$ cat config.mk
export PLATFORM = asap7
export DESIGN_NAME = xbar_peri_arb_flat
export DESIGN_NICKNAME = d
export VERILOG_FILES = /design/src/rtl/xbar_peri_arb_if.sv /design/src/rtl/xbar_peri_arb.sv /design/src/flat_wrapper.sv
export SDC_FILE = /design/constraint.sdc
export NUM_CORES = 1
export LEC_CHECK = 0
export BUFFER_PORTS_ARGS = -buffer_cell BUFx2_ASAP7_75t_R
export CORE_MARGIN = 1
export CORE_UTILIZATION = 48
export CORNER = TC
export CTS_BUF_LIST = BUFx8_ASAP7_75t_R
export DETAILED_ROUTE_END_ITERATION = 6
export PLACE_DENSITY = 0.92
export SLEW_MARGIN = 20
export SYNTH_ARGS = -nofsm -noshare
export SYNTH_HDL_FRONTEND = slang
export SYNTH_SLANG_ARGS = --single-unit
$ cat constraint.sdc
# times in ps, capacitances in fF
create_clock -name clk -period 519 [get_ports clk]
set_input_delay 51.9 -clock clk [delete_from_list [all_inputs] [get_ports clk]]
set_output_delay 51.9 -clock clk [all_outputs]
set_load 1 [all_outputs]
$ cat src/rtl/xbar_peri_arb_if.sv
// xbar_peri_arb_if -- one TileLink-UL link (Channel A request, Channel D response).
//
// master modport : requester side, drives Channel A and d_ready
// slave modport  : responder side, drives Channel D and a_ready
//
// a_valid/a_ready, a_opcode, a_param, a_size, a_source, a_address, a_mask, a_data
// d_valid/d_ready, d_opcode, d_param, d_size, d_source, d_sink, d_data, d_error
interface xbar_peri_arb_if #(
  parameter int unsigned ADDR_WIDTH   = 32,
  parameter int unsigned DATA_WIDTH   = 32,
  parameter int unsigned MASK_WIDTH   = DATA_WIDTH / 8,
  parameter int unsigned SIZE_WIDTH   = 3,
  parameter int unsigned OPCODE_WIDTH = 3,
  parameter int unsigned PARAM_WIDTH  = 3
) ();
  logic                    a_valid;
  logic                    a_ready;
  logic [OPCODE_WIDTH-1:0] a_opcode;
  logic [PARAM_WIDTH-1:0]  a_param;
  logic [SIZE_WIDTH-1:0]   a_size;
  logic                    a_source;
  logic [ADDR_WIDTH-1:0]   a_address;
  logic [MASK_WIDTH-1:0]   a_mask;
  logic [DATA_WIDTH-1:0]   a_data;

  logic                    d_valid;
  logic                    d_ready;
  logic [OPCODE_WIDTH-1:0] d_opcode;
  logic [PARAM_WIDTH-1:0]  d_param;
  logic [SIZE_WIDTH-1:0]   d_size;
  logic                    d_source;
  logic                    d_sink;
  logic [DATA_WIDTH-1:0]   d_data;
  logic                    d_error;

  modport master (
    output a_valid, a_opcode, a_param, a_size, a_source, a_address, a_mask, a_data,
    input  a_ready,
    input  d_valid, d_opcode, d_param, d_size, d_source, d_sink, d_data, d_error,
    output d_ready
  );

  modport slave (
    input  a_valid, a_opcode, a_param, a_size, a_source, a_address, a_mask, a_data,
    output a_ready,
    output d_valid, d_opcode, d_param, d_size, d_source, d_sink, d_data, d_error,
    input  d_ready
  );
endinterface

$ cat src/rtl/xbar_peri_arb.sv
// xbar_peri_arb -- two-master round-robin TileLink-UL arbiter, 24 MHz peripheral domain.
// One Channel A request is accepted at a time, held in a register and replayed to
// the slave; the slave's Channel D response is steered back to the winning master.
//
// Ports:
//   clk    in  single clock
//   reset  in  synchronous, active-high
//   m0, m1 xbar_peri_arb_if.slave  upstream requesters
//   s      xbar_peri_arb_if.master downstream peripheral slave
//
// Optional feature: define XBAR_PERI_ARB_TIMEOUT_EN to add a response timeout
// (TIMEOUT_CYCLES) that answers the owner with an error AccessAck/AccessAckData.
module xbar_peri_arb #(
  parameter int unsigned ADDR_WIDTH     = 32,
  parameter int unsigned DATA_WIDTH     = 32,
  parameter int unsigned MASK_WIDTH     = DATA_WIDTH / 8,
  parameter int unsigned SIZE_WIDTH     = 3,
  parameter int unsigned OPCODE_WIDTH   = 3,
  parameter int unsigned PARAM_WIDTH    = 3,
  parameter int unsigned TIMEOUT_CYCLES = 256
) (
  input logic            clk,
  input logic            reset,
  xbar_peri_arb_if.slave  m0,
  xbar_peri_arb_if.slave  m1,
  xbar_peri_arb_if.master s
);

  typedef enum logic [1:0] {
    ST_IDLE = 2'd0,
    ST_REQ  = 2'd1,
    ST_RESP = 2'd2
`ifdef XBAR_PERI_ARB_TIMEOUT_EN
    , ST_ERR = 2'd3
`endif
  } state_t;

  state_t                  state_q;
  logic                    prio_q;
  logic                    owner_q;

  logic [OPCODE_WIDTH-1:0] hold_opcode_q;
  logic [PARAM_WIDTH-1:0]  hold_param_q;
  logic [SIZE_WIDTH-1:0]   hold_size_q;
  logic                    hold_source_q;
  logic [ADDR_WIDTH-1:0]   hold_address_q;
  logic [MASK_WIDTH-1:0]   hold_mask_q;
  logic [DATA_WIDTH-1:0]   hold_data_q;

`ifdef XBAR_PERI_ARB_TIMEOUT_EN
  localparam int unsigned CNT_W = $clog2(TIMEOUT_CYCLES) + 1;
  localparam logic [OPCODE_WIDTH-1:0] OP_GET            = OPCODE_WIDTH'(4);
  localparam logic [OPCODE_WIDTH-1:0] OP_ACCESS_ACK     = OPCODE_WIDTH'(0);
  localparam logic [OPCODE_WIDTH-1:0] OP_ACCESS_ACK_DAT = OPCODE_WIDTH'(1);
  logic [CNT_W-1:0] cnt_q;
`endif

  // Grant: master 0 wins unless master 1 holds priority and is also requesting.
  logic gnt0, gnt1;
  assign gnt0 = (state_q == ST_IDLE) && m0.a_valid && (!prio_q || !m1.a_valid);
  assign gnt1 = (state_q == ST_IDLE) && m1.a_valid && !gnt0;

  assign m0.a_ready = gnt0;
  assign m1.a_ready = gnt1;

  // Slave Channel A replays the holding register.
  assign s.a_valid   = (state_q == ST_REQ);
  assign s.a_opcode  = hold_opcode_q;
  assign s.a_param   = hold_param_q;
  assign s.a_size    = hold_size_q;
  assign s.a_source  = hold_source_q;
  assign s.a_address = hold_address_q;
  assign s.a_mask    = hold_mask_q;
  assign s.a_data    = hold_data_q;

  // Channel D: one shared response bus, valid gated per owner.
  logic                    d_valid_w;
  logic [OPCODE_WIDTH-1:0] d_opcode_w;
  logic [PARAM_WIDTH-1:0]  d_param_w;
  logic [SIZE_WIDTH-1:0]   d_size_w;
  logic                    d_source_w;
  logic                    d_sink_w;
  logic [DATA_WIDTH-1:0]   d_data_w;
  logic                    d_error_w;
  logic                    s_d_ready_w;
  logic                    own_d_ready;
  logic                    d_hs;

  assign own_d_ready = owner_q ? m1.d_ready : m0.d_ready;

  always_comb begin
    d_valid_w   = 1'b0;
    d_opcode_w  = s.d_opcode;
    d_param_w   = s.d_param;
    d_size_w    = s.d_size;
    d_source_w  = s.d_source;
    d_sink_w    = s.d_sink;
    d_data_w    = s.d_data;
    d_error_w   = s.d_error;
    s_d_ready_w = 1'b0;
    unique case (state_q)
      // Stray slave beats in IDLE are swallowed, never forwarded.
      ST_IDLE: s_d_ready_w = 1'b1;
      ST_RESP: begin
        d_valid_w   = s.d_valid;
        s_d_ready_w = own_d_ready;
      end
`ifdef XBAR_PERI_ARB_TIMEOUT_EN
      ST_ERR: begin
        d_valid_w  = 1'b1;
        d_opcode_w = (hold_opcode_q == OP_GET) ? OP_ACCESS_ACK_DAT : OP_ACCESS_ACK;
        d_param_w  = '0;
        d_size_w   = hold_size_q;
        d_source_w = hold_source_q;
        d_sink_w   = 1'b0;
        d_data_w   = '0;
        d_error_w  = 1'b1;
      end
`endif
      default: ;
    endcase
  end

  assign d_hs      = d_valid_w && own_d_ready;
  assign s.d_ready = s_d_ready_w;

  assign m0.d_valid  = d_valid_w && !owner_q;
  assign m0.d_opcode = d_opcode_w;
  assign m0.d_param  = d_param_w;
  assign m0.d_size   = d_size_w;
  assign m0.d_source = d_source_w;
  assign m0.d_sink   = d_sink_w;
  assign m0.d_data   = d_data_w;
  assign m0.d_error  = d_error_w;

  assign m1.d_valid  = d_valid_w && owner_q;
  assign m1.d_opcode = d_opcode_w;
  assign m1.d_param  = d_param_w;
  assign m1.d_size   = d_size_w;
  assign m1.d_source = d_source_w;
  assign m1.d_sink   = d_sink_w;
  assign m1.d_data   = d_data_w;
  assign m1.d_error  = d_error_w;

  always_ff @(posedge clk) begin
    if (reset) begin
      state_q        <= ST_IDLE;
      prio_q         <= 1'b0;
      owner_q        <= 1'b0;
      hold_opcode_q  <= '0;
      hold_param_q   <= '0;
      hold_size_q    <= '0;
      hold_source_q  <= 1'b0;
      hold_address_q <= '0;
      hold_mask_q    <= '0;
      hold_data_q    <= '0;
`ifdef XBAR_PERI_ARB_TIMEOUT_EN
      cnt_q          <= '0;
`endif
    end else begin
      unique case (state_q)
        ST_IDLE: begin
          if (gnt0 || gnt1) begin
            hold_opcode_q  <= gnt1 ? m1.a_opcode  : m0.a_opcode;
            hold_param_q   <= gnt1 ? m1.a_param   : m0.a_param;
            hold_size_q    <= gnt1 ? m1.a_size    : m0.a_size;
            hold_source_q  <= gnt1 ? m1.a_source  : m0.a_source;
            hold_address_q <= gnt1 ? m1.a_address : m0.a_address;
            hold_mask_q    <= gnt1 ? m1.a_mask    : m0.a_mask;
            hold_data_q    <= gnt1 ? m1.a_data    : m0.a_data;
            owner_q        <= gnt1;
            state_q        <= ST_REQ;
          end
        end
        ST_REQ: begin
          if (s.a_ready) begin
            state_q <= ST_RESP;
`ifdef XBAR_PERI_ARB_TIMEOUT_EN
            cnt_q   <= '0;
`endif
          end
        end
        ST_RESP: begin
          if (d_hs) begin
            prio_q  <= !owner_q;
            state_q <= ST_IDLE;
          end
`ifdef XBAR_PERI_ARB_TIMEOUT_EN
          // Counts only cycles with no slave response offered; the cycle
          // that would bring the count to TIMEOUT_CYCLES moves to ERR.
          else if (!s.d_valid) begin
            if (cnt_q == CNT_W'(TIMEOUT_CYCLES - 1)) state_q <= ST_ERR;
            else                                      cnt_q   <= cnt_q + 1'b1;
          end
`endif
        end
`ifdef XBAR_PERI_ARB_TIMEOUT_EN
        ST_ERR: begin
          if (d_hs) begin
            prio_q  <= !owner_q;
            state_q <= ST_IDLE;
          end
        end
`endif
        default: state_q <= ST_IDLE;
      endcase
    end
  end

endmodule
$ cat src/flat_wrapper.sv
// flat-port wrapper written by rule: the top's interface ports become plain ports
module xbar_peri_arb_flat 
#(
  parameter int unsigned ADDR_WIDTH     = 32,
  parameter int unsigned DATA_WIDTH     = 32,
  parameter int unsigned MASK_WIDTH     = DATA_WIDTH / 8,
  parameter int unsigned SIZE_WIDTH     = 3,
  parameter int unsigned OPCODE_WIDTH   = 3,
  parameter int unsigned PARAM_WIDTH    = 3,
  parameter int unsigned TIMEOUT_CYCLES = 256
)
  (clk, reset, m0_a_valid, m0_a_opcode, m0_a_param, m0_a_size, m0_a_source, m0_a_address, m0_a_mask, m0_a_data, m0_a_ready, m0_d_valid, m0_d_opcode, m0_d_param, m0_d_size, m0_d_source, m0_d_sink, m0_d_data, m0_d_error, m0_d_ready, m1_a_valid, m1_a_opcode, m1_a_param, m1_a_size, m1_a_source, m1_a_address, m1_a_mask, m1_a_data, m1_a_ready, m1_d_valid, m1_d_opcode, m1_d_param, m1_d_size, m1_d_source, m1_d_sink, m1_d_data, m1_d_error, m1_d_ready, s_a_valid, s_a_opcode, s_a_param, s_a_size, s_a_source, s_a_address, s_a_mask, s_a_data, s_a_ready, s_d_valid, s_d_opcode, s_d_param, s_d_size, s_d_source, s_d_sink, s_d_data, s_d_error, s_d_ready);
  xbar_peri_arb_if #(.ADDR_WIDTH(ADDR_WIDTH), .DATA_WIDTH(DATA_WIDTH), .MASK_WIDTH(MASK_WIDTH), .SIZE_WIDTH(SIZE_WIDTH), .OPCODE_WIDTH(OPCODE_WIDTH), .PARAM_WIDTH(PARAM_WIDTH)) m0_i ();
  xbar_peri_arb_if #(.ADDR_WIDTH(ADDR_WIDTH), .DATA_WIDTH(DATA_WIDTH), .MASK_WIDTH(MASK_WIDTH), .SIZE_WIDTH(SIZE_WIDTH), .OPCODE_WIDTH(OPCODE_WIDTH), .PARAM_WIDTH(PARAM_WIDTH)) m1_i ();
  xbar_peri_arb_if #(.ADDR_WIDTH(ADDR_WIDTH), .DATA_WIDTH(DATA_WIDTH), .MASK_WIDTH(MASK_WIDTH), .SIZE_WIDTH(SIZE_WIDTH), .OPCODE_WIDTH(OPCODE_WIDTH), .PARAM_WIDTH(PARAM_WIDTH)) s_i ();
  input logic clk;
  input logic reset;
  input wire logic [$bits(m0_i.a_valid)-1:0] m0_a_valid;
  input wire logic [$bits(m0_i.a_opcode)-1:0] m0_a_opcode;
  input wire logic [$bits(m0_i.a_param)-1:0] m0_a_param;
  input wire logic [$bits(m0_i.a_size)-1:0] m0_a_size;
  input wire logic [$bits(m0_i.a_source)-1:0] m0_a_source;
  input wire logic [$bits(m0_i.a_address)-1:0] m0_a_address;
  input wire logic [$bits(m0_i.a_mask)-1:0] m0_a_mask;
  input wire logic [$bits(m0_i.a_data)-1:0] m0_a_data;
  output wire logic [$bits(m0_i.a_ready)-1:0] m0_a_ready;
  output wire logic [$bits(m0_i.d_valid)-1:0] m0_d_valid;
  output wire logic [$bits(m0_i.d_opcode)-1:0] m0_d_opcode;
  output wire logic [$bits(m0_i.d_param)-1:0] m0_d_param;
  output wire logic [$bits(m0_i.d_size)-1:0] m0_d_size;
  output wire logic [$bits(m0_i.d_source)-1:0] m0_d_source;
  output wire logic [$bits(m0_i.d_sink)-1:0] m0_d_sink;
  output wire logic [$bits(m0_i.d_data)-1:0] m0_d_data;
  output wire logic [$bits(m0_i.d_error)-1:0] m0_d_error;
  input wire logic [$bits(m0_i.d_ready)-1:0] m0_d_ready;
  input wire logic [$bits(m1_i.a_valid)-1:0] m1_a_valid;
  input wire logic [$bits(m1_i.a_opcode)-1:0] m1_a_opcode;
  input wire logic [$bits(m1_i.a_param)-1:0] m1_a_param;
  input wire logic [$bits(m1_i.a_size)-1:0] m1_a_size;
  input wire logic [$bits(m1_i.a_source)-1:0] m1_a_source;
  input wire logic [$bits(m1_i.a_address)-1:0] m1_a_address;
  input wire logic [$bits(m1_i.a_mask)-1:0] m1_a_mask;
  input wire logic [$bits(m1_i.a_data)-1:0] m1_a_data;
  output wire logic [$bits(m1_i.a_ready)-1:0] m1_a_ready;
  output wire logic [$bits(m1_i.d_valid)-1:0] m1_d_valid;
  output wire logic [$bits(m1_i.d_opcode)-1:0] m1_d_opcode;
  output wire logic [$bits(m1_i.d_param)-1:0] m1_d_param;
  output wire logic [$bits(m1_i.d_size)-1:0] m1_d_size;
  output wire logic [$bits(m1_i.d_source)-1:0] m1_d_source;
  output wire logic [$bits(m1_i.d_sink)-1:0] m1_d_sink;
  output wire logic [$bits(m1_i.d_data)-1:0] m1_d_data;
  output wire logic [$bits(m1_i.d_error)-1:0] m1_d_error;
  input wire logic [$bits(m1_i.d_ready)-1:0] m1_d_ready;
  output wire logic [$bits(s_i.a_valid)-1:0] s_a_valid;
  output wire logic [$bits(s_i.a_opcode)-1:0] s_a_opcode;
  output wire logic [$bits(s_i.a_param)-1:0] s_a_param;
  output wire logic [$bits(s_i.a_size)-1:0] s_a_size;
  output wire logic [$bits(s_i.a_source)-1:0] s_a_source;
  output wire logic [$bits(s_i.a_address)-1:0] s_a_address;
  output wire logic [$bits(s_i.a_mask)-1:0] s_a_mask;
  output wire logic [$bits(s_i.a_data)-1:0] s_a_data;
  input wire logic [$bits(s_i.a_ready)-1:0] s_a_ready;
  input wire logic [$bits(s_i.d_valid)-1:0] s_d_valid;
  input wire logic [$bits(s_i.d_opcode)-1:0] s_d_opcode;
  input wire logic [$bits(s_i.d_param)-1:0] s_d_param;
  input wire logic [$bits(s_i.d_size)-1:0] s_d_size;
  input wire logic [$bits(s_i.d_source)-1:0] s_d_source;
  input wire logic [$bits(s_i.d_sink)-1:0] s_d_sink;
  input wire logic [$bits(s_i.d_data)-1:0] s_d_data;
  input wire logic [$bits(s_i.d_error)-1:0] s_d_error;
  output wire logic [$bits(s_i.d_ready)-1:0] s_d_ready;
  assign m0_i.a_valid = m0_a_valid;
  assign m0_i.a_opcode = m0_a_opcode;
  assign m0_i.a_param = m0_a_param;
  assign m0_i.a_size = m0_a_size;
  assign m0_i.a_source = m0_a_source;
  assign m0_i.a_address = m0_a_address;
  assign m0_i.a_mask = m0_a_mask;
  assign m0_i.a_data = m0_a_data;
  assign m0_a_ready = m0_i.a_ready;
  assign m0_d_valid = m0_i.d_valid;
  assign m0_d_opcode = m0_i.d_opcode;
  assign m0_d_param = m0_i.d_param;
  assign m0_d_size = m0_i.d_size;
  assign m0_d_source = m0_i.d_source;
  assign m0_d_sink = m0_i.d_sink;
  assign m0_d_data = m0_i.d_data;
  assign m0_d_error = m0_i.d_error;
  assign m0_i.d_ready = m0_d_ready;
  assign m1_i.a_valid = m1_a_valid;
  assign m1_i.a_opcode = m1_a_opcode;
  assign m1_i.a_param = m1_a_param;
  assign m1_i.a_size = m1_a_size;
  assign m1_i.a_source = m1_a_source;
  assign m1_i.a_address = m1_a_address;
  assign m1_i.a_mask = m1_a_mask;
  assign m1_i.a_data = m1_a_data;
  assign m1_a_ready = m1_i.a_ready;
  assign m1_d_valid = m1_i.d_valid;
  assign m1_d_opcode = m1_i.d_opcode;
  assign m1_d_param = m1_i.d_param;
  assign m1_d_size = m1_i.d_size;
  assign m1_d_source = m1_i.d_source;
  assign m1_d_sink = m1_i.d_sink;
  assign m1_d_data = m1_i.d_data;
  assign m1_d_error = m1_i.d_error;
  assign m1_i.d_ready = m1_d_ready;
  assign s_a_valid = s_i.a_valid;
  assign s_a_opcode = s_i.a_opcode;
  assign s_a_param = s_i.a_param;
  assign s_a_size = s_i.a_size;
  assign s_a_source = s_i.a_source;
  assign s_a_address = s_i.a_address;
  assign s_a_mask = s_i.a_mask;
  assign s_a_data = s_i.a_data;
  assign s_i.a_ready = s_a_ready;
  assign s_i.d_valid = s_d_valid;
  assign s_i.d_opcode = s_d_opcode;
  assign s_i.d_param = s_d_param;
  assign s_i.d_size = s_d_size;
  assign s_i.d_source = s_d_source;
  assign s_i.d_sink = s_d_sink;
  assign s_i.d_data = s_d_data;
  assign s_i.d_error = s_d_error;
  assign s_d_ready = s_i.d_ready;
  xbar_peri_arb #(.ADDR_WIDTH(ADDR_WIDTH), .DATA_WIDTH(DATA_WIDTH), .MASK_WIDTH(MASK_WIDTH), .SIZE_WIDTH(SIZE_WIDTH), .OPCODE_WIDTH(OPCODE_WIDTH), .PARAM_WIDTH(PARAM_WIDTH), .TIMEOUT_CYCLES(TIMEOUT_CYCLES)) u_core (.clk(clk), .reset(reset), .m0(m0_i), .m1(m1_i), .s(s_i));
endmodule
Word level (Yosys, flattened, before mapping)

Cells that the tools add are included.

Reduce and logical (&&, ||, !) cells: 17
Multiplexer cells: 14
Equal/unequal tests: 5

Operator list:

| cell                                                                    | number |
|---|---|
| 32-bit two-way mux                                                      | 2 |
| 3-bit two-way mux                                                       | 3 |
| 1-bit logical AND                                                       | 7 |
| 2-bit two-way mux                                                       | 3 |
| 2-bit one-hot mux with 3 select lines                                   | 1 |
| 1-bit logical NOT                                                       | 4 |
| 4-bit two-way mux                                                       | 1 |
| 2-bit by 1-bit inequality test with 1-bit output, second input constant | 2 |
| 2-bit AND reduction                                                     | 2 |
| 1-bit two-way mux                                                       | 3 |
| 3-bit AND reduction                                                     | 1 |
| 2-bit by 1-bit == test with 1-bit output, second input constant         | 1 |
| 2-bit == test, second input constant                                    | 1 |
| 2-bit logical NOT                                                       | 1 |
| 1-bit logical OR                                                        | 2 |
| 2-bit inequality test, second input constant                            | 1 |
| 1-bit one-hot mux with 2 select lines                                   | 1 |

Output and inout port bits: 172
Input bits: 208
Register bits: 82
Logic and storage cells: 46

Depth between registers and ports, before layout

Gate-level depths: netlist of run 1.

Depth after elaboration: 8
Mapped depth: 6
Gate-level depth less buffers: 5

Worst setup path after synthesis of run 1

No wires, ideal clock.

Kind: flip-flop to flip-flop
Start point: register u_core.state_q[0]
End point: register u_core.hold_address_q[29], in the netlist u_core.s.a_address[29]
Arrival time: 233.4 ps
Clock period less this slack: 253.8 ps
Stages on the path, launching flop included: 7
Setup slack: 265.2 ps
Required time: 498.5 ps
Library setup time: 20.5 ps
Path buffers: 2
Cells stage by stage: DFFHQNx1 -> AND2x4 -> OAI21x1 -> BUFx6f -> BUFx3 -> OR3x1 -> AND4x2

Word-level cells in the longest chain between the ends: 7
Elaborated cells between the ends (all ways): 9
Those cells by class: mux (1); reduce/logical (8)

Ends and longest elaborated chain:

| item                            | line                                                           | RTL |
|---|---|---|
| from (decl)                     | xbar_peri_arb.sv:38                                            | `state_t state_q;` |
| from (signal assigned)          | xbar_peri_arb.sv:147                                           | `state_q <= ST_IDLE;` |
| from (signal assigned)          | xbar_peri_arb.sv:172                                           | `state_q <= ST_REQ;` |
| from (signal assigned)          | xbar_peri_arb.sv:177                                           | `state_q <= ST_RESP;` |
| 2-bit logical NOT *             | xbar_peri_arb.sv:60, xbar_peri_arb.sv:61, xbar_peri_arb.sv:161 |  |
| 1-bit logical AND (2 in series) | xbar_peri_arb.sv:60                                            | `assign gnt0 = (state_q == ST_IDLE) && m0.a_valid && (!prio_q \|\| !m1.a_valid);` |
| 1-bit logical NOT               | xbar_peri_arb.sv:61                                            | `assign gnt1 = (state_q == ST_IDLE) && m1.a_valid && !gnt0;` |
| 1-bit logical AND               | xbar_peri_arb.sv:61                                            |  |
| 1-bit logical OR                | xbar_peri_arb.sv:163                                           | `if (gnt0 \|\| gnt1) begin` |
| 2-bit AND reduction (no line)   | -                                                              |  |
| to (signal assigned)            | xbar_peri_arb.sv:168                                           | `hold_address_q <= gnt1 ? m1.a_address : m0.a_address;` |
| to (decl)                       | xbar_peri_arb.sv:46                                            | `logic [ADDR_WIDTH-1:0] hold_address_q;` |

Every way passes the cells marked *; elsewhere a longest branch is shown, timed or not.
A chain may end at the register's enable or synchronous reset.

Worst setup path after layout of run 1

Start point: register u_core.state_q[0]
End point: output m1_a_ready

Word-level cells in the longest chain between the ends: 5
Elaborated cells between the ends (all ways): 6
Those cells by class: reduce/logical (6)

Ends and longest elaborated chain:

| item                            | line                                     | RTL |
|---|---|---|
| 2-bit logical NOT *             | xbar_peri_arb.sv:60, xbar_peri_arb.sv:61 |  |
| 1-bit logical AND (2 in series) | xbar_peri_arb.sv:60                      |  |
| 1-bit logical NOT               | xbar_peri_arb.sv:61                      |  |
| 1-bit logical AND *             | xbar_peri_arb.sv:61                      |  |
| to (decl)                       | flat_wrapper.sv:44                       | `output wire logic [$bits(m1_i.a_ready)-1:0] m1_a_ready;` |

Marked as above.

==> results of run 1 <==
## path summary, 6_finish.rpt
path | start | end | slack [ps] | cells past startpoint
setup / recovery | u_core.state_q[0] | m1_a_ready | 178 | 4
hold / removal | reset | u_core.state_q[0] | 8 | 2
setup reg to reg | u_core.state_q[0] | u_core.s.a_address[2] | 182 | 5
hold reg to reg | u_core.s.a_data[4] | u_core.s.a_data[4] | 67 | 2
## kinds of logic (layout without fill, tap and decap cells)
| group | Yosys count | in the layout |
|---|---|---|
| and+or+nand+nor | 324 | 324 |
| buffers and inverters | 222 | 353 |
| DFF | 82 | 82 |
| AOI/OAI and AO/OA | 11 | 11 |
## worst reg2reg max path, stage by stage (launching register included)
cell and delay [ps]:
DFFHQNx1 75, AND2x4 38, OAI21x1 14, BUFx6f 61
OR3x1 101, AND4x2 35
## through the flow
step / power [mW] / utilization / hold slack [ps] / instances
5_1_grt: 0.5868 / 0.5793 / 4.537 / 858
3_5_place_dp: 0.4308 / 0.5635 / 67.15 / 842
4_1_cts: 0.5697 / 0.5793 / 6.775 / 858
6_report: 0.5679 / 0.5793 / 8.194 / 858
2_1_floorplan: 0.3950 / - / 46.61 / 639
3_3_place_gp: 0.4297 / 0.5635 / 66.65 / 842
## placed cells by master, fill, tap and decap left out, types with 2 or more instances in the layout
cell	netlist	layout
AND2x2	2	2
AND4x1	11	11
AND4x2	71	71
AOI21x1	2	2
BUFx2	117	247
BUFx6f	10	4
BUFx8	0	11
DFFHQNx1	82	82
INVx1	84	84
INVx2	1	3
INVx4	0	2
NAND2x1	79	79
OA21x2	5	5
OR3x1	157	157
## where the power goes
group / switching, mW / internal (mW)
sequential: 0.0179 / 0.223
clock: 0.0674 / 0.0752
combinational: 0.0858 / 0.0984
total: 0.171 / 0.397
## synthesized netlist by cell type, drive strengths merged
master,count,share of area
INV,85,0.053
AND4,82,0.13
NOR2,1,0.0012
OAI21,1,0.0017
BUF,137,0.15
AO21,1,0.0012
AND2,3,0.0045
AOI21,2,0.0033
OA21,5,0.0072
NAND3,1,0.0041
AOI211,1,0.0025
DFFHQN,82,0.34
NAND2,79,0.098
OA211,1,0.0017
OR3,157,0.19
AND3,1,0.0012
## sequential cells by signal, summed over array words and instances (netlist names)
register / flops
u_core.s.a_address: 32
u_core.s.a_mask: 4
u_core.prio_q: 1
u_core.owner_q: 1
u_core.state_q: 2
u_core.s.a_param: 3
u_core.s.a_data: 32
u_core.s.a_source: 1
u_core.s.a_opcode: 3
u_core.s.a_size: 3
## per-layer routing
| layer | global-route usage | vias to the layer above | routed length, um |
|---|---|---|---|
| M1 | - | 2285 | - |
| M2 | 0.2034 | 2679 | 535 |
| M3 | 0.1565 | 446 | 639 |
| M4 | 0.05443 | 236 | 246 |
| M5 | 0.05702 | 55 | 171 |
| M6 | 0.01244 | 2 | 20 |
| M7 | 0 | - | 0 |
## cell type report
type,count,share of cell area
Timing Repair Buffer,252,0.2243
Multi-Input combinational cell,335,0.3853
Sequential cell,82,0.2872
Tap cell,88,0.03082
Clock buffer,11,0.02312
Clock inverter,5,0.004203
Inverter,85,0.04501
==> flow_summary.json, run 1 <==
{
  "status": "finished, final reports clean",
  "num_vias": 5703,
  "relSlewSlack": 0.2585,
  "die_area_um2": 199.5,
  "rows": 44,
  "fp.dieH_um": 14.13,
  "cts_resized": 0,
  "synthAdderAreaFrac": 0,
  "cp_max_fo": 44,
  "wire_per_inst_um": 1.880,
  "setup_violations": 0,
  "path_delay_family": "buffers and inverters",
  "yosys.area_share.simple": 0.4369,
  "synthCells": 639,
  "setup_slack_ps": 177.5,
  "synth_comb_area_leader": "simple AND/OR/NAND/NOR gates",
  "clk_root_buffer_cell": "BUFx8",
  "syn_avg_cell_area_um2": 0.1105,
  "dpl.hpwl_um": 1182,
  "clockBufferDepth": 2,
  "max_freq_ghz": 2.928,
  "layout.nets": 973,
  "period_needed_ps": 341.5,
  "worstPathRequired_ps": 467,
  "cts_hold_buf": 0,
  "first_pass_iters": 4,
  "ant_nets": 0,
  "viasPerCell": 6.647,
  "ir_drop_mv": 1.938,
  "slowest_delay_ps": 75,
  "rsz0062_at_grt": "false",
  "grt-ovfl-total": 0,
  "dpl_worst_slack_ps": 193.2,
  "postCtsSetupBuffers": 0,
  "initial_core_util": 0.4912,
  "register_area_um2": 23.91,
  "crit_chain": "AND2x4, NAND3x2, INVx2, BUFx2",
  "syn2layout_area_growth_pct": 17.95,
  "remaining_drc_errors": 0,
  "maxCapViolCount": 0,
  "ys_ff_latch": 82,
  "critPathBufInv": 2,
  "grt_pass1_wl_um": 2481,
  "ys_warn_count": 1,
  "critPathKind": "flip-flop to primary output",
  "drt_iter0_drc": 224,
  "grt_max_degree": 123,
  "drt-total-wl_um": 1613,
  "io_pins": 380,
  "grt_use_total": 0.09583,
  "slowest_stage": "DFFHQNx1",
  "arrival_ps": 290,
  "gp_congestion": 0.5756,
  "cts_tree": "done",
  "power.leakage_nw": 68.32,
  "path_clk_slew_ps": 18,
  "core-area_um2": 143.7,
  "setup_tns_ps": 0,
  "powerDensity_mw_per_mm2": 6821,
  "synth_xor_area_frac": 0,
  "ys_types": 21,
  "final_max_slew_viol_count": 0,
  "place_area_um2": 80.98,
  "hold_class": "input pin to flip-flop",
  "layout-drive-gt1-share": 0.4545,
  "fin_skew_ps": 3.723,
  "multi_input_area_um2": 32.08,
  "cts.sinks": 82,
  "synth_seq_area_share": 0.3388,
  "htree_levels": 3,
  "io_buffers": 247,
  "grt_pass1_vias": 5441,
  "setup.worst_path.start_class": "flip-flop",
  "dieWidth_um": 14.13,
  "finalCritPeriodShare": 0.6580,
  "synth_compound_area_frac": 0.01756,
  "worst_setup_path_end_kind": "primary output",
  "syn-num-nets": 847,
  "diodes": 0,
  "netlist_area_um2": 70.58,
  "cts_buffers": 9,
  "tightest_slew_ps": 237.3,
  "fin_area_um2": 83.25,
  "hold_viol": 0,
  "fill_cells": 806,
  "clock_latency_ps": 54
}
No activity file was read; power rests on OpenSTA's default activity.
==> inputs of run 2 (changes only) <==
--- a/config.mk
+++ b/config.mk
@@ -7,11 +7,11 @@
 export LEC_CHECK = 0
 export BUFFER_PORTS_ARGS = -buffer_cell BUFx2_ASAP7_75t_R
 export CORE_MARGIN = 1
-export CORE_UTILIZATION = 48
+export CORE_UTILIZATION = 41
 export CORNER = TC
 export CTS_BUF_LIST = BUFx8_ASAP7_75t_R
 export DETAILED_ROUTE_END_ITERATION = 6
-export PLACE_DENSITY = 0.92
+export PLACE_DENSITY = 0.84
 export SLEW_MARGIN = 20
 export SYNTH_ARGS = -nofsm -noshare
 export SYNTH_HDL_FRONTEND = slang
==> constraint.sdc (replaced) <==
# times in ps, capacitances in fF
create_clock -name clk -period 300 [get_ports clk]
set_input_delay 30 -clock clk [delete_from_list [all_inputs] [get_ports clk]]
set_output_delay 30 -clock clk [all_outputs]
set_load 1 [all_outputs]
==> flow_summary.json, run 2 (synthesis results as in run 1) <==
{
  "ff2ff_setup_slack_ps": 39,
  "cts_buffers": 9,
  "relSlewSlack": 0.5733,
  "dpl.hpwl_um": 1252,
  "whs_path_depth": 3,
  "dpl_worst_slack_ps": 40.27,
  "mostFrequentLayoutCells": "BUFx2 (250), OR3x1 (157), INVx1 (85)",
  "setup_slack_ps": 12.91,
  "rows": 48,
  "max_freq_ghz": 3.483,
  "htree_levels": 3,
  "fill_cells": 889,
  "p_seq_frac": 0.424,
  "postCtsSetupBuffers": 0,
  "fp.dieH_um": 15.12,
  "num_vias": 5849,
  "setup_tns_ps": 0,
  "grt_pass1_wl_um": 2612,
  "remaining_drc_errors": 0,
  "path_clk_slew_ps": 16,
  "ant_nets": 0,
  "arrival_ps": 257,
  "power.switching_mw": 0.3009,
  "period_needed_ps": 287.1,
  "power.leakage_nw": 70.27,
  "wire_per_inst_um": 1.884,
  "diodes": 0,
  "p_int_mw": 0.6814,
  "grt_pass1_vias": 5642,
  "final_max_slew_viol_count": 0,
  "io_pins": 380,
  "maxCapViolCount": 0,
  "ir_drop_mv": 3.040,
  "power_frac_clock": 0.243,
  "setup_violations": 0,
  "hold_ws_ps": 15.50,
  "cp_max_fo": 80,
  "finalCritPeriodShare": 0.9570,
  "fin_util": 0.5023,
  "drt-total-wl_um": 1667,
  "gp_congestion": 0.5590,
  "rsz0062_at_grt": "false",
  "initial_core_util": 0.4168,
  "dieWidth_um": 15.12,
  "p_total_mw": 0.9824,
  "syn2layout_area_growth_pct": 20.53,
  "setup.worst_path.start_class": "flip-flop",
  "drt_iter0_drc": 129,
  "hold_viol": 0,
  "fin_skew_ps": 3.084,
  "io_buffers": 247,
  "first_pass_iters": 4,
  "critPathKind": "flip-flop to primary output",
  "core-area_um2": 169.4,
  "layout.nets": 992,
  "tightest_slew_ps": 136.6,
  "grt_use_total": 0.08728,
  "p_comb_frac": 0.334,
  "clk_root_buffer_cell": "BUFx8",
  "worstPathRequired_ps": 270,
  "clockBufferDepth": 2,
  "die_area_um2": 228.6,
  "worst_setup_path_end_kind": "primary output",
  "hold_class": "input pin to flip-flop",
  "viasPerCell": 6.609,
  "switching_share": 0.3063,
  "grt_max_degree": 81,
  "grt-ovfl-total": 0,
  "cts.sinks": 82,
  "powerDensity_mw_per_mm2": 11550,
  "layout-drive-gt1-share": 0.4664,
  "status": "finished, final reports clean",
  "clock_latency_ps": 54,
  "final_common_cell": "BUFx2",
  "cts_tree": "done",
  "reg2reg_depth": 5
}
==> run 2: changes by cell type in the layout (fill, tap and decap cells not counted), sizes merged <==
cell,change
INV,+1
BUF,+18
==> run 2: worst max-delay path: stages (launching register included) <==
cell and delay [ps]:
DFFHQNx1 64, NAND2x1 29, NAND3x2 16, INVx2 9
BUFx8 43, BUFx2 35
==> run 2: layout make-up <==
class | count | area [um^2] | share of cell area
clock inverter | 6 | 0.4082 | 0.004799
multi-input combinational | 335 | 32.08 | 0.3770
inverter | 85 | 3.747 | 0.04404
timing repair buffer | 271 | 20.38 | 0.2396
tap | 96 | 2.799 | 0.03290
sequential | 82 | 23.91 | 0.2811
clock buffer | 10 | 1.750 | 0.02057
==> run 2: timing repair <==
action | 4_1_cts | 5_1_grt
hold endpoints to repair | 1 | 0
endpoints found under the setup margin | 0 | 1
hold buffers | 3 | 0
gates resized for setup | 0 | 1
==> run 2: final timing paths <==
path                 startpoint               endpoint
max               u_core.prio_q             m1_a_ready
min                  m0_a_valid         u_core.owner_q
max reg2reg       u_core.prio_q  u_core.s.a_address[4]
min reg2reg  u_core.s.a_data[4]     u_core.s.a_data[4]
==> run 2: stage by stage <==
step,std cells,instance area [um^2]
after floorplan,639,70.58
after global placement,866,82.67
after detailed placement,866,82.67
after CTS,885,85.05
after global routing,885,85.07
final,885,85.07
==> run 2: power groups by stage <==
stage / sequential (mW) / combinational (mW) / clock (mW)
3_3_place_gp: 0.427 / 0.326 / 0
4_1_cts: 0.416 / 0.330 / 0.242
3_5_place_dp: 0.427 / 0.327 / 0
5_1_grt: 0.418 / 0.345 / 0.254
6_report: 0.416 / 0.328 / 0.238
2_1_floorplan: 0.425 / 0.258 / 0
==> run 2: metal layers <==
layer	part of all wire	routed length [um]	GRT usage
M2	0.36	594	0.1865
M3	0.40	673	0.1471
M4	0.13	215	0.04141
M5	0.097	162	0.05248
M6	0.011	19	0.01095
M7	0	0	0
==> inputs of run 3 (changes only) <==
--- a/config.mk
+++ b/config.mk
@@ -5,13 +5,14 @@
 export SDC_FILE = /design/constraint.sdc
 export NUM_CORES = 1
 export LEC_CHECK = 0
+export ABC_AREA = 1
 export BUFFER_PORTS_ARGS = -buffer_cell BUFx2_ASAP7_75t_R
 export CORE_MARGIN = 1
-export CORE_UTILIZATION = 41
+export CORE_UTILIZATION = 44
 export CORNER = TC
 export CTS_BUF_LIST = BUFx8_ASAP7_75t_R
 export DETAILED_ROUTE_END_ITERATION = 6
-export PLACE_DENSITY = 0.84
+export PLACE_DENSITY = 0.87
 export SLEW_MARGIN = 20
 export SYNTH_ARGS = -nofsm -noshare
 export SYNTH_HDL_FRONTEND = slang
==> flow_summary.json, run 3 <==
{
  "status": "finished, final reports clean",
  "ir_drop_mv": 3.098,
  "dieWidth_um": 16.72,
  "netlist_top_cells_count": "INVx1 (244), OAI21x1 (159), BUFx2 (135), NOR2x1 (83)",
  "period_needed_ps": 289.4,
  "yosys.area.top_type": "DFFHQNx1",
  "dp.cells": 1114,
  "grt_pass1_wl_um": 3464,
  "worst_setup_path_end_kind": "primary output",
  "layout-drive-gt1-share": 0.2803,
  "num_vias": 7287,
  "max_freq_ghz": 3.455,
  "cts_buffers": 9,
  "syn-num-nets": 1100,
  "powerDensity_mw_per_mm2": 9545,
  "fin_cells": 1132,
  "grt_max_degree": 52,
  "diodes": 0,
  "cp_num_cells": 4,
  "cp_max_fo": 40,
  "yosysTopAreaCellShare": 0.2507,
  "clock_latency_ps": 53,
  "mostFrequentLayoutCells": "BUFx2 (249), INVx1 (245), OAI21x1 (159)",
  "holdPathEnd": "u_core.state_q[1]",
  "core-area_um2": 214.2,
  "power.leakage_nw": 82.79,
  "async_flop_share": 0,
  "path_clk_slew_ps": 16,
  "synth_ff_type": "DFFHQNx1",
  "first_pass_iters": 3,
  "cts.sinks": 82,
  "remaining_drc_errors": 0,
  "grt_use_total": 0.09494,
  "ys_warn_count": 1,
  "grt-ovfl-total": 0,
  "ys_ff_latch": 82,
  "ff2ff_setup_slack_ps": 40,
  "drt_iter0_drc": 85,
  "critPathKind": "flip-flop to primary output",
  "viasPerCell": 6.437,
  "drt-total-wl_um": 2152,
  "whs_path_depth": 3,
  "p_total_mw": 1.060,
  "worstPathRequired_ps": 270,
  "ant_nets": 0,
  "relSlewSlack": 0.5865,
  "io_buffers": 247,
  "r2r-start": "u_core.state_q[0]",
  "grt_pass1_vias": 7309,
  "hold_viol": 0,
  "cts_tree": "done",
  "dpl.hpwl_um": 1585,
  "fp.dieH_um": 16.72,
  "rsz0062_at_grt": "false",
  "clk_root_buffer_cell": "BUFx8",
  "holdCritStartpoint": "s_a_ready",
  "yosysMostFrequentCell": "INVx1",
  "ys_top_cells_by_area": "DFFHQNx1 (25%), OAI21x1 (19%), NAND3x1 (13%)",
  "ys_types": 17,
  "maxCapViolCount": 0,
  "die_area_um2": 279.6,
  "path_delay_family": "flip-flops",
  "rows": 54,
  "slowest_delay_ps": 79,
  "syn2layout_area_growth_pct": 16.40,
  "synthCells": 892,
  "arrival_ps": 259,
  "fin_skew_ps": 1.769,
  "setup_violations": 0,
  "reg2reg_depth": 6,
  "tightest_slew_ps": 132.3,
  "final_common_cell": "BUFx2",
  "setup_tns_ps": 0,
  "clockBufferDepth": 2,
  "slowest_stage": "DFFHQNx2",
  "crit_chain": "NAND3x2, BUFx24, NOR2x1, BUFx2",
  "syn_avg_cell_area_um2": 0.1069,
  "netlist_area_um2": 95.37,
  "setup.worst_path.start_class": "flip-flop",
  "finalCritPeriodShare": 0.9648,
  "hold_ws_ps": 4.234,
  "htree_levels": 3,
  "final_max_slew_viol_count": 0,
  "rr_endpoint": "u_core.s.a_address[15]",
  "wire_per_inst_um": 1.901,
  "synth_seq_area_share": 0.2507,
  "io_pins": 380,
  "critPathBufInv": 2,
  "layout.nets": 1227,
  "gp_congestion": 0.5380,
  "hold_class": "input pin to flip-flop",
  "initial_core_util": 0.4453
}
run 3: cell types whose count changed in the layout (fill, tap and decap cells not counted), sizes merged, moves of 4 or more:
cell | before | now
AND4 | 82 | 0
NAND3 | 1 | 79
NOR2 | 1 | 83
OA21 | 5 | 1
BUF | 281 | 276
AOI21 | 2 | 82
INV | 91 | 251
OR3 | 157 | 0
OAI21 | 1 | 159
NAND2 | 79 | 3
run 3: kinds of logic (layout without fill, tap and decap cells):
family	Yosys count	in the layout	share of synthesized area
AND/OR/NAND/NOR	169	169	0.2160
AO/OA/AOI/OAI	246	246	0.3013
buffers and inverters	395	527	0.2319
flip-flops	82	82	0.2507
run 3: tightest hold or removal path, stage by stage:
cell and delay [ps]:
BUFx2 17, NAND2x1 14, AOI21x1 10
run 3: final cells by class:
type | count | area, um^2
Fill cell | 1053 | 103.1
Multi-Input combinational cell | 415 | 49.47
Sequential cell | 82 | 23.94
Timing Repair Buffer | 266 | 21.53
Inverter | 245 | 10.76
Tap cell | 108 | 3.149
Clock buffer | 10 | 1.750
Clock inverter | 6 | 0.4082
run 3: layer usage:
layer  GRT usage  routed length [um]
M3        0.1866                 988
M2        0.1968                 755
M6      0.004484                   8
M4       0.03965                 262
M5       0.03920                 136
M7             0                   0
run 3: metrics by stage:
step | util | setup WS [ps] | instance area [um^2]
4_1_cts | 0.5174 | 0.9587 | 110.8
5_1_grt | 0.5184 | 0.5435 | 111.0
2_1_floorplan | - | 50.63 | 95.37
3_5_place_dp | 0.5065 | 37.39 | 108.5
6_report | 0.5184 | 10.56 | 111.0
3_3_place_gp | 0.5065 | 44.49 | 108.5
run 3: worst max path at each step:
stage                                  from                     end  slack, ps
after CTS                 u_core.state_q[0]              m1_a_ready          1
after global routing          u_core.prio_q              m0_a_ready        0.5
after detailed placement  u_core.state_q[0]    u_core.s.a_opcode[0]         37
after floorplan           u_core.state_q[0]  u_core.s.a_address[17]         51
after global placement    u_core.state_q[0]    u_core.s.a_opcode[1]         44
final                     u_core.state_q[1]              m1_a_ready         11
run 3: timing repair:
action | 4_1_cts | 5_1_grt
endpoints found under the setup margin | 1 | 2
setup buffers | 0 | 0
pin swaps | 1 | 1
endpoints found under the hold margin | 3 | 0
gates resized for setup | 2 | 4
hold buffers | 2 | 0
run 3: report_power, final:
part	internal [mW]	switching, mW
combinational	0.160	0.259
clock	0.120	0.124
sequential	0.383	0.0133
total	0.663	0.397
